<file path="src/rtl/cpu_pkg.sv">
// rtl/cpu_pkg.sv - shared constants and types for the fetch stage
// Contents: NOP encoding, fetch-buffer entry width, fetch FSM state codes.
// IFETCH_MISALIGN_CHECK_EN adds a misalign flag bit to each buffer entry.
package cpu_pkg;

    localparam logic [31:0] NOP_INST = 32'h0000_0013;

`ifdef IFETCH_MISALIGN_CHECK_EN
    // {misalign, pc, inst}
    localparam int ENTRY_W = 65;
`else
    // {pc, inst}
    localparam int ENTRY_W = 64;
`endif

    typedef logic [0:0] fetch_state_t;
    localparam fetch_state_t FS_BOOT = 1'b0;
    localparam fetch_state_t FS_RUN  = 1'b1;

endpackage

</file>
<file path="src/rtl/if_fifo.sv">
// rtl/if_fifo.sv - fetch buffer, circular FIFO with synchronous clear
// Ports: clk, rst_n (async active-low), clr (sync clear), push/push_data,
//        pop, head_data (entry at read pointer), full, empty, count.
module if_fifo #(
    parameter int DEPTH = 2,
    parameter int WIDTH = 64
) (
    input  logic                   clk,
    input  logic                   rst_n,
    input  logic                   clr,
    input  logic                   push,
    input  logic [WIDTH-1:0]       push_data,
    input  logic                   pop,
    output logic [WIDTH-1:0]       head_data,
    output logic                   full,
    output logic                   empty,
    output logic [$clog2(DEPTH):0] count
);
    localparam int AW = $clog2(DEPTH);
    localparam logic [AW:0] FULL_CNT = (AW+1)'(DEPTH);

    logic [WIDTH-1:0] mem_q [DEPTH];
    logic [AW-1:0]    wr_ptr_q, wr_ptr_d;
    logic [AW-1:0]    rd_ptr_q, rd_ptr_d;
    logic [AW:0]      count_q, count_d;
    logic             do_push, do_pop;

    // Clear wins over any same-cycle push or pop.
    assign do_push = push & ~clr;
    assign do_pop  = pop & ~empty & ~clr;

    always_comb begin
        wr_ptr_d = wr_ptr_q;
        rd_ptr_d = rd_ptr_q;
        count_d  = count_q;
        if (clr) begin
            wr_ptr_d = '0;
            rd_ptr_d = '0;
            count_d  = '0;
        end else begin
            // Depth is a power of two, so pointer overflow is the wrap.
            if (do_push) wr_ptr_d = wr_ptr_q + 1'b1;
            if (do_pop)  rd_ptr_d = rd_ptr_q + 1'b1;
            case ({do_push, do_pop})
                2'b10:   count_d = count_q + 1'b1;
                2'b01:   count_d = count_q - 1'b1;
                default: count_d = count_q;
            endcase
        end
    end

    always_ff @(posedge clk or negedge rst_n) begin
        if (!rst_n) begin
            wr_ptr_q <= '0;
            rd_ptr_q <= '0;
            count_q  <= '0;
        end else begin
            wr_ptr_q <= wr_ptr_d;
            rd_ptr_q <= rd_ptr_d;
            count_q  <= count_d;
        end
    end

    // Storage needs no reset: empty masks the head at the consumer.
    always_ff @(posedge clk) begin
        if (do_push) mem_q[wr_ptr_q] <= push_data;
    end

    assign head_data = mem_q[rd_ptr_q];
    assign full      = (count_q == FULL_CNT);
    assign empty     = (count_q == '0);
    assign count     = count_q;

endmodule

</file>
<file path="src/rtl/ifetch_stage.sv">
// rtl/ifetch_stage.sv - instruction fetch stage with decoupling buffer
// Ports: clk, rst_n (async active-low); pc in, pc_stall out (PC hold);
//        imem_addr/imem_req out, imem_rdata in (one-cycle latency);
//        flush in (redirect); id_valid/id_ready/id_inst/id_pc decode side.
// IFETCH_MISALIGN_CHECK_EN adds output id_misalign and NOP substitution.
module ifetch_stage
    import cpu_pkg::*;
#(
    parameter int          FIFO_DEPTH = 2,
    parameter logic [31:0] RESET_PC   = 32'h0000_0000
) (
    input  logic        clk,
    input  logic        rst_n,
    input  logic [31:0] pc,
    output logic        pc_stall,
    output logic [31:0] imem_addr,
    output logic        imem_req,
    input  logic [31:0] imem_rdata,
    input  logic        flush,
    output logic        id_valid,
    input  logic        id_ready,
    output logic [31:0] id_inst,
`ifdef IFETCH_MISALIGN_CHECK_EN
    output logic [31:0] id_pc,
    output logic        id_misalign
`else
    output logic [31:0] id_pc
`endif
);
    localparam int CW = $clog2(FIFO_DEPTH) + 1;

    fetch_state_t       state_q, state_d;
    logic               inflight_q, inflight_d;
    logic [31:0]        inflight_pc_q, inflight_pc_d;
    logic [CW-1:0]      fifo_count;
    logic               fifo_full, fifo_empty, fifo_push, fifo_pop;
    logic [ENTRY_W-1:0] push_entry, head_entry;
    logic [CW:0]        committed;

    // A pop this cycle frees a slot for a request issued this cycle.
    assign fifo_pop  = ~fifo_empty & id_ready & ~flush;
    assign committed = {1'b0, fifo_count} + (CW+1)'(inflight_q) - (CW+1)'(fifo_pop);

    assign imem_req  = (state_q == FS_RUN) & ~flush & (committed < (CW+1)'(FIFO_DEPTH));
    assign imem_addr = pc;
    // During a redirect the PC must load the new target.
    assign pc_stall  = flush ? (state_q == FS_BOOT) : ~imem_req;

    // Returning data is dropped by a flush in its arrival cycle.
    assign fifo_push = inflight_q & ~flush & (~fifo_full | fifo_pop);

`ifdef IFETCH_MISALIGN_CHECK_EN
    logic inflight_mis_q, inflight_mis_d;

    assign push_entry  = {inflight_mis_q, inflight_pc_q,
                          inflight_mis_q ? NOP_INST : imem_rdata};
    assign id_misalign = ~fifo_empty & head_entry[64];

    always_comb begin
        inflight_mis_d = inflight_mis_q;
        if (imem_req) inflight_mis_d = (pc[1:0] != 2'b00);
    end

    always_ff @(posedge clk or negedge rst_n) begin
        if (!rst_n) inflight_mis_q <= 1'b0;
        else        inflight_mis_q <= inflight_mis_d;
    end
`else
    assign push_entry = {inflight_pc_q, imem_rdata};
`endif

    always_comb begin
        state_d       = FS_RUN;
        inflight_d    = imem_req;
        inflight_pc_d = imem_req ? pc : inflight_pc_q;
    end

    always_ff @(posedge clk or negedge rst_n) begin
        if (!rst_n) begin
            state_q       <= FS_BOOT;
            inflight_q    <= 1'b0;
            inflight_pc_q <= RESET_PC;
        end else begin
            state_q       <= state_d;
            inflight_q    <= inflight_d;
            inflight_pc_q <= inflight_pc_d;
        end
    end

    if_fifo #(
        .DEPTH (FIFO_DEPTH),
        .WIDTH (ENTRY_W)
    ) u_fifo (
        .clk       (clk),
        .rst_n     (rst_n),
        .clr       (flush),
        .push      (fifo_push),
        .push_data (push_entry),
        .pop       (fifo_pop),
        .head_data (head_entry),
        .full      (fifo_full),
        .empty     (fifo_empty),
        .count     (fifo_count)
    );

    // No bypass: decode only ever sees buffered entries.
    assign id_valid = ~fifo_empty;
    assign id_inst  = fifo_empty ? 32'h0 : head_entry[31:0];
    assign id_pc    = fifo_empty ? RESET_PC : head_entry[63:32];

endmodule

</file>
<file path="config.mk">
export PLATFORM = ihp-sg13g2
export DESIGN_NAME = ifetch_stage
export DESIGN_NICKNAME = d
export VERILOG_FILES = /design/src/rtl/cpu_pkg.sv /design/src/rtl/if_fifo.sv /design/src/rtl/ifetch_stage.sv
export SDC_FILE = /design/constraint.sdc
export NUM_CORES = 1
export LEC_CHECK = 0
export BUFFER_PORTS_ARGS = -buffer_cell sg13g2_buf_2
export CAP_MARGIN = 20
export CORE_MARGIN = 17
export CORE_UTILIZATION = 41
export CTS_BUF_LIST = sg13g2_buf_4
export CTS_CLUSTER_SIZE = 5
export DETAILED_ROUTE_END_ITERATION = 7
export PLACE_DENSITY = 0.62
export SYNTH_ARGS = -nofsm -noshare
export SYNTH_HDL_FRONTEND = slang
export SYNTH_SLANG_ARGS = --single-unit
</file>
<file path="constraint.sdc">
create_clock -name clk -period 1.1 [get_ports clk]
set_input_delay 0.055 -clock clk [delete_from_list [all_inputs] [get_ports clk]]
set_output_delay 0.055 -clock clk [all_outputs]
set_load 0.05 [all_outputs]
</file>
# Yosys cells after proc, flatten, opt, wreduce, memory -nomap -nowiden
# Memory sizes are Yosys's and may differ from the RTL's.
# Cells that the tools add are included.
dict set report word_totals {
  memories 1
  regBits 38
  wordCells 47
  output_inout_bits 99
  mem_bits_rw 128
}
dict set report op_classes {
  n_bitwise 15
  n_eq_ne 3
  n_lt_le_gt_ge 1
  reduce_logical 4
  n_addsub 6
  muxes 11
}
# memory depth width read_ports rd_ports_with_merged_regs wr line
set mem_list {}
lappend mem_list {u_fifo.mem_q 2 64 1 0 1 if_fifo.sv:22} ;# logic [WIDTH-1:0] mem_q [DEPTH];
# cell count
set ops {}
lappend ops {{$mux 32} 2}
lappend ops {{$and 1x1->1} 9}
lappend ops {{$mux 1} 7}
lappend ops {{$not 1->1} 5}
lappend ops {{$eq 2x2->1 const B} 2}
lappend ops {{$pmux 2 s2} 1}
lappend ops {{$reduce_bool 2->1} 2}
lappend ops {{$add 2x1->3} 1}
lappend ops {{$lt 3x2->1 const B} 1}
lappend ops {{$reduce_bool 3->1} 1}
lappend ops {{$sub 3x1->3} 1}
lappend ops {{$add 1x1->1 const B} 2}
lappend ops {{$add 2x1->2 const B} 1}
lappend ops {{$eq 2x1->1 const B} 1}
lappend ops {{$logic_not 2->1} 1}
lappend ops {{$mux 2} 1}
lappend ops {{$sub 2x1->2 const B} 1}
lappend ops {{$or 1x1->1} 1}

# Depth between registers and ports, before layout
# Gate-level depths: netlist of the first run.
dict set report depth {
  word_depth 10
  depth_mapped 7
  depth_no_buf 4
}

# Hierarchy
# From an unflattened synthesis of the first run, not the netlist that was laid out.
dict set report unflattened {
  hier_cells 555
  hier_area_um2 14146.9
}
# module cells_each seq_area_each_um2 area_each_um2 instances
set by_module_without_submodules {}
lappend by_module_without_submodules {if_fifo 365 6466.5 10801.1 1}
lappend by_module_without_submodules {ifetch_stage 190 1665.6 3345.8 1}

# Worst setup path after synthesis of the first run
# OpenSTA, ideal clock, no wires.
dict set report synth_path {
  path_type {register to register}
  start {register inflight_q}
  end {register inflight_q}
  period_less_slack_ns 1.019
  t_required_ns 0.921
  setup_time_ns 0.179
  arrival_time_ns 0.840
  path_slack_ns 0.081
  path_stages_with_launch 8
  path_cell_list {dfrbpq_1 -> buf_8 -> nand2b_1 -> a21oi_1 -> o21ai_1 -> buf_4 -> buf_8 -> inv_1}
}
dict set report synth_between {
  elab_chain_cells 4
}
# item line
set synth_lines {}
lappend synth_lines {{start, declared} ifetch_stage.sv:33} ;# logic inflight_q, inflight_d;
lappend synth_lines {{start signal, assigned} ifetch_stage.sv:85} ;# inflight_q <= inflight_d;
lappend synth_lines {{$add 2x1->3} ifetch_stage.sv:42} ;# assign committed = {1'b0, fifo_count} + (CW+1)'(inflight_q) - (CW+1)'(fifo_pop);
lappend synth_lines {{$sub 3x1->3} ifetch_stage.sv:42}
lappend synth_lines {{$lt 3x2->1} ifetch_stage.sv:44} ;# assign imem_req = (state_q == FS_RUN) & ~flush & (committed < (CW+1)'(FIFO_DEPTH));
lappend synth_lines {{$and 1x1->1} ifetch_stage.sv:44}
lappend synth_lines {{net imem_req} ifetch_stage.sv:17} ;# output logic imem_req,
# The timed path passes the listed nets, and every way through them passes these cells.
# A chain may end at the register's enable or synchronous reset.

# Final worst setup path of the first run
dict set report layout_path {
  start {register inflight_q}
  end {output imem_req}
}
dict set report layout_between {
  elab_chain_cells 4
}
# item line
set layout_lines {}
lappend layout_lines {{$add 2x1->3} ifetch_stage.sv:42}
lappend layout_lines {{$sub 3x1->3} ifetch_stage.sv:42}
lappend layout_lines {{$lt 3x2->1} ifetch_stage.sv:44}
lappend layout_lines {{$and 1x1->1} ifetch_stage.sv:44}
lappend layout_lines {{end, declared} ifetch_stage.sv:17}
# Every way passes these cells.

==> results.sh, run 1 <==
export IMPL_area_growth_pct=52.49
export IMPL_cp_start_kind="flop"
export IMPL_max_vdd_ir_drop_mv=18.98
export IMPL_top_layer_used="Metal5"
export IMPL_core_area_um2=33180
export IMPL_ant_nets=0
export IMPL_cts_tree="done"
export IMPL_crit_fanout=4
export IMPL_worst_setup_path_type="reg2out"
export IMPL_fin_nets=1138
export IMPL_yosysSeqAreaShare_pct=58.86
export IMPL_grt_pass1_wl_um=41550
export IMPL_vias_per_cell=4.934
export IMPL_insertion_delay_ns=0.39
export IMPL_period_share_pct=115.5
export IMPL_grt_pass1_vias=6073
export IMPL_routedWlPerCell_um=24.89
export IMPL_grt_max_degree=17
export IMPL_fmax_mhz=786.8
export IMPL_diodes=0
export IMPL_p_sw_share_pct=19.20
export IMPL_grt_antenna_before_repair=0
export IMPL_ys_ff_latch=166
export IMPL_p_per_area_nw_per_um2=801.4
export IMPL_rsz0062_at_grt="yes"
export IMPL_fin_crit_ns=1.271
export IMPL_ios=167
export IMPL_hold_path_class="in2reg"
export IMPL_wirelength_um=26740
export IMPL_dr_wl_metal3_um=12030
export IMPL_synth_area_um2=13820
export IMPL_p_clk_share_pct=18.4
export IMPL_synth_cell_types=19
export IMPL_num_vias=5299
export IMPL_max_cap_violations=0
export IMPL_place_congestion=0.5537
export IMPL_hpwl_um=18640
export IMPL_finalMaxSlewViolations=0
export IMPL_cts_sinks=166
export IMPL_wl_metal2_um=14510
export IMPL_fp_dieW_um=217.6
export IMPL_worst_slack_ns=-0.1709
export IMPL_wl_metal4_um=189
export IMPL_skew_ns=0.008727
export IMPL_hold_violations=0
export IMPL_ys_warn_count=1
export IMPL_syn_area_per_cell_um2=22.11
export IMPL_path_clk_slew_ns=0.04
export IMPL_syn_inst=625
export IMPL_grtUsageTotal_pct=7.549
export IMPL_drive_above_1_share_pct=35.20
export IMPL_critPathRequiredTime_ns=1.04
export IMPL_start_util_pct=41.64
export IMPL_seqPwrFrac_pct=63.6
export IMPL_drt_iter0_drc=141
export IMPL_pwr_share_comb_pct=18.0
export IMPL_internal_power_mw=13.64
export IMPL_grt_overflow_total=0
export IMPL_drc_errors=0
export IMPL_die_area_um2=47340
export IMPL_failed_checks="fanout limit, setup timing"
export IMPL_p_total_mw=16.88
export IMPL_cts_buffers=49
export IMPL_status="finished with violations"
export IMPL_place_ws_ns=-0.008275
export IMPL_setup_viol=194
export IMPL_power_net_switching_mw=3.242
export IMPL_leakage_nw=985.8
export IMPL_die_height_um=217.6
export IMPL_root_buffer="buf_4"
export IMPL_taps=0
export IMPL_clockBufferDepth=3
export IMPL_endpoint_kind="output port"
export IMPL_portBuffers=166
export IMPL_rows=48
export IMPL_drv_fanout=1
export IMPL_drt_first_pass_iters=4
export IMPL_crit_arrival_ns=1.22
export IMPL_htreeDepth=5
export IMPL_max_slew_worst_pin_slew_ns=0.2588
export IMPL_maxSlewHeadroom_pct=89.68
## synthesized netlist by cell type, drive strengths merged
library cell / number / area [um^2]
inv: 4 / 21.77
tiehi: 1 / 7.258
mux2: 160 / 2903
buf: 76 / 878.2
nand2: 65 / 471.7
dfrbpq: 166 / 8132
nor3: 3 / 27.22
o21ai: 3 / 27.22
xnor2: 3 / 43.55
nor2: 6 / 43.55
nand2b: 67 / 613.3
a21oi: 68 / 616.9
nand3b: 1 / 12.70
or2: 1 / 9.072
nor2b: 1 / 9.072
## area by class of cell
type / count / area (um^2)
repair buffers: 342 / 6042
inverters: 4 / 34.47
flip-flops and latches: 166 / 8138
multi-input cells: 378 / 5175
clock inverters: 6 / 32.66
fillers: 1528 / 12110
tie cells: 129 / 936.2
clock buffers: 49 / 711.2
## power groups by stage
stage                     registers [mW]  clock network (mW)  logic, mW
after global routing                10.9                3.42       3.26
after CTS                           10.7                3.18       2.88
final                               10.7                3.10       3.04
after global placement              10.8                   0       2.17
after detailed placement            10.8                   0       2.21
after floorplan                     10.6                   0       1.73
## path summary, 6_finish.rpt
| check | start | to | slack, ns | cells after the start |
|---|---|---|---|---|
| setup reg to reg | u_fifo.count[1] | u_fifo.mem_q[0][1] | -0.08 | 8 |
| hold / removal | id_ready | u_fifo.count[0] | 0.06 | 5 |
| setup / recovery | inflight_q | imem_req | -0.17 | 7 |
| max in group asynchronous | rst_n | inflight_pc_q[31] | 0.49 | 3 |
| hold reg to reg | u_fifo.mem_q[1][31] | u_fifo.mem_q[1][31] | 0.32 | 1 |
| min in group asynchronous | rst_n | inflight_pc_q[14] | 0.28 | 2 |
## critical path, cell delays in order (launching register included)
cell	delay [ns]
dfrbpq_2	0.20
nand2b_1	0.08
a21oi_2	0.07
buf_1	0.08
o21ai_1	0.16
buf_8	0.14
inv_8	0.03
buf_16	0.07
## flip-flops by register name, indices dropped and copies added, names as in the netlist
register,cells
inflight_q,1
u_fifo.count,2
state_q,1
inflight_pc_q,32
u_fifo.mem_q,128
u_fifo.rd_ptr_q,1
u_fifo.wr_ptr_q,1
## stage by stage
step                hold WS [ns]  std cells  instance area (um^2)  util [%]    TNS, ns
detailed placement        0.2521        923                 16380     49.37   -0.03906
CTS                      0.02987       1061                 20250     61.03     -14.29
global route             0.03643       1074                 21070     63.50     -31.32
finish                   0.05682       1074                 21070     63.50     -11.41
global placement          0.2517        923                 16380     49.37  -0.002495
floorplan                 0.1520        753                 14750         -          0
## repair_timing
action                                 4_1_cts  5_1_grt
gates cloned                                 0        0
setup endpoints to repair                   97      227
pin swaps                                   29       33
endpoints found under the hold margin      101        0
gates resized for setup                    270       73
hold buffers                                67        0
setup buffers                               16       15
## cells by family after synthesis
kind of cell              after synthesis  share of synthesized area [%]
xor gates and xnor gates                3                         0.3152
AOI/OAI and AO/OA                      71                          4.662
muxes                                 160                          21.01
DFF                                   166                          58.86
and+or+nand+nor                       144                          8.588
buffers and inverters                  80                          6.513
other                                   1                        0.05253
## cell usage in the layout (no fill, tap or decap), drive strengths merged
| master | netlist | layout |
|---|---|---|
| nor3 | 3 | 3 |
| nand2b | 67 | 67 |
| nand3b | 1 | 1 |
| dlygate4sd3 | 0 | 67 |
| inv | 4 | 10 |
| buf | 76 | 324 |
| xnor2 | 3 | 3 |
| or2 | 1 | 1 |
| o21ai | 3 | 3 |
| a21oi | 68 | 68 |
| nor2b | 1 | 1 |
| mux2 | 160 | 160 |
| nand2 | 65 | 65 |
| nor2 | 6 | 6 |
| tiehi | 1 | 129 |
| dfrbpq | 166 | 166 |
## per-layer routing
layer | track usage, % | up-vias
Metal1 | - | 2991
Metal2 | 18.31 | 2273
Metal3 | 12.50 | 33
Metal4 | 0 | 2
Metal5 | 0 | -
No activity file was read; power rests on OpenSTA's default activity.
==> inputs of run 2 (changes only) <==
Settings changed: CORE_MARGIN 17 to unset, GPL_TIMING_DRIVEN set to 0.
Clock period 1.1 ns to 1.4 ns, I/O delays scaled along.
==> run 2 against run 1 <==
  * The run ends with fanout limit unresolved
  * Final cell count grew 1.9%
  * Non-clock buffer count increased by 20
  * Combinational power shrank 23%
  * Global-route usage is 0.48 points higher
  * Via count increased by 3.8%
  * Count of clock-buffer cells in the layout did not move
  * Wire length grew 8.5%
  * Hold slack got worse by 0.00075 ns
  * Design area decreased by 1.8%
  * Clock skew is essentially flat
  * Critical path type is now reg2reg
  * Critical endpoint is now u_fifo.mem_q[0][23]
  * Largest cell class unchanged
==> results.sh, run 2 (same netlist as run 1, synthesis figures left out) <==
export IMPL_wirelength_um=29010
export IMPL_crit_arrival_ns=1.61
export IMPL_taps=0
export IMPL_grt_overflow_total=0
export IMPL_cp_start_kind="flop"
export IMPL_drt_iter0_drc=151
export IMPL_cp_slowest_stage_delay_ns=0.18
export IMPL_critPathMostFrequentCell="buf_8"
export IMPL_portBuffers=165
export IMPL_finalMaxSlewViolations=0
export IMPL_period_share_pct=95.86
export IMPL_vias_per_cell=5.027
export IMPL_drive_above_1_share_pct=32.27
export IMPL_cp_num_cells=9
export IMPL_rows=48
export IMPL_cts_buffers=49
export IMPL_max_vdd_ir_drop_mv=6.036
export IMPL_grt_pass1_vias=6190
export IMPL_slowest_stage="dfrbpq_1"
export IMPL_area_growth_pct=49.77
export IMPL_cts_tree="done"
export IMPL_r2r_setup_slack_ns=0.06
export IMPL_grtUsageTotal_pct=8.028
export IMPL_postLayoutCoreUtil_pct=62.36
export IMPL_leakage_nw=992.0
export IMPL_crit_fanout=8
export IMPL_die_area_um2=47780
export IMPL_reg2reg_depth=9
export IMPL_cts_sinks=166
export IMPL_p_per_area_nw_per_um2=638.4
export IMPL_fmax_mhz=745.1
export IMPL_diodes=0
export IMPL_insertion_delay_ns=0.39
export IMPL_failed_checks="fanout limit"
export IMPL_drt_first_pass_iters=6
export IMPL_die_height_um=218.6
export IMPL_drc_errors=0
export IMPL_skew_ns=0.008243
export IMPL_grt_max_degree=17
export IMPL_largest_register="u_fifo.mem_q"
export IMPL_place_congestion=0.5468
export IMPL_hold_violations=0
export IMPL_largest_reg_flops=128
export IMPL_worst_setup_path_type="reg2reg"
export IMPL_status="finished with violations"
export IMPL_regToRegEndpoint="u_fifo.mem_q[0][23]"
export IMPL_path_clk_slew_ns=0.04
export IMPL_drv_fanout=1
export IMPL_hpwl_um=20650
export IMPL_fin_nets=1158
export IMPL_hold_path_end="u_fifo.count[1]"
export IMPL_fp_dieW_um=218.6
export IMPL_ios=167
export IMPL_final_common_cell="dfrbpq_1"
export IMPL_routedWlPerCell_um=26.52
export IMPL_setup_viol=0
export IMPL_min_path_cells=5
export IMPL_ant_nets=0
export IMPL_rsz0062_at_grt="yes"
export IMPL_grt_pass1_wl_um=43620
export IMPL_crit_chain="buf_8 > nand2b_2 > o21ai_1 > nor3_2 > buf_8 > buf_4 > buf_8 > buf_4 > mux2_1"
export IMPL_grt_antenna_before_repair=0
export IMPL_start_util_pct=41.64
export IMPL_core_area_um2=33180
export IMPL_rr_startpoint="u_fifo.count[1]"
export IMPL_root_buffer="buf_4"
export IMPL_clockBufferDepth=3
export IMPL_max_slew_worst_pin_slew_ns=0.2940
export IMPL_fin_crit_ns=1.342
export IMPL_hold_start="id_ready"
export IMPL_critPathRequiredTime_ns=1.67
export IMPL_num_vias=5499
export IMPL_maxSlewHeadroom_pct=88.28
export IMPL_path_buf_inv=5
export IMPL_layout_common_cells="164 x dfrbpq_1, 160 x mux2_1, 129 x tiehi"
export IMPL_endpoint_kind="flop"
export IMPL_path_delay_family="buffers and inverters"
export IMPL_hold_path_class="in2reg"
export IMPL_max_cap_violations=0
export IMPL_htreeDepth=5
export IMPL_fin_setup_tns_ns=0
-- run 2: metal layers --
| metal | part of all wire, % | GRT usage, % | wire length [um] |
|---|---|---|---|
| Metal3 | 46 | 13.30 | 13280 |
| Metal2 | 54 | 19.43 | 15640 |
| Metal4 | 0.29 | 0 | 83 |
| Metal5 | 0 | 0 | 0 |
-- run 2: worst max path at each step --
stage / slack (ns) / to / start
3_3_place_gp: 0.15 / id_pc[6] / u_fifo.rd_ptr_q
5_1_grt: -0.03 / id_inst[7] / u_fifo.rd_ptr_q
3_5_place_dp: -0.39 / u_fifo.mem_q[1][30] / u_fifo.count[1]
2_1_floorplan: 0.38 / inflight_q / inflight_q
6_report: 0.06 / u_fifo.mem_q[0][23] / u_fifo.count[1]
4_1_cts: -0.04 / u_fifo.mem_q[0][23] / u_fifo.count[1]
-- run 2: power by group --
group / internal (mW) / switching, mW
clock network: 1.29 / 1.16
logic: 1.37 / 0.967
registers: 8.00 / 0.417
total: 10.7 / 2.55
-- run 2: stage by stage --
stage / setup slack [ns] / hold WS, ns / total power [mW] / instance area [um^2] / std cells
after floorplan: 0.3810 / 0.1670 / 9.707 / 14750 / 753
after global placement: 0.1472 / 0.2679 / 10.18 / 16240 / 918
after detailed placement: -0.3925 / 0.2681 / 10.25 / 16560 / 962
after CTS: -0.04162 / 0.04220 / 13.13 / 19820 / 1087
after global routing: -0.03254 / 0.05339 / 13.75 / 20690 / 1094
final: 0.05793 / 0.05607 / 13.21 / 20690 / 1094
-- run 2: area by class of cell --
type                            instances  area (um^2)
Fill cell                            1571        12490
Sequential cell                       166         8136
Multi-Input combinational cell        378         5091
Timing Repair Buffer                  288         4558
Buffer                                 74         1199
Tie cell                              129        936.2
Clock buffer                           49        711.2
Clock inverter                          6        32.66
Inverter                                4        29.03
-- run 2: repair_timing --
action,CTS,global route
endpoints found under the hold margin,100,0
pin swaps,3,22
endpoints found under the setup margin,165,159
setup buffers,3,8
resized for setup,240,86
hold buffers,68,0
-- run 2: worst min-delay path, cell delays in order --
cell and delay [ns]:
buf_2 0.07, nand2b_1 0.07, a21oi_2 0.07, or2_1 0.08, nor3_1 0.04
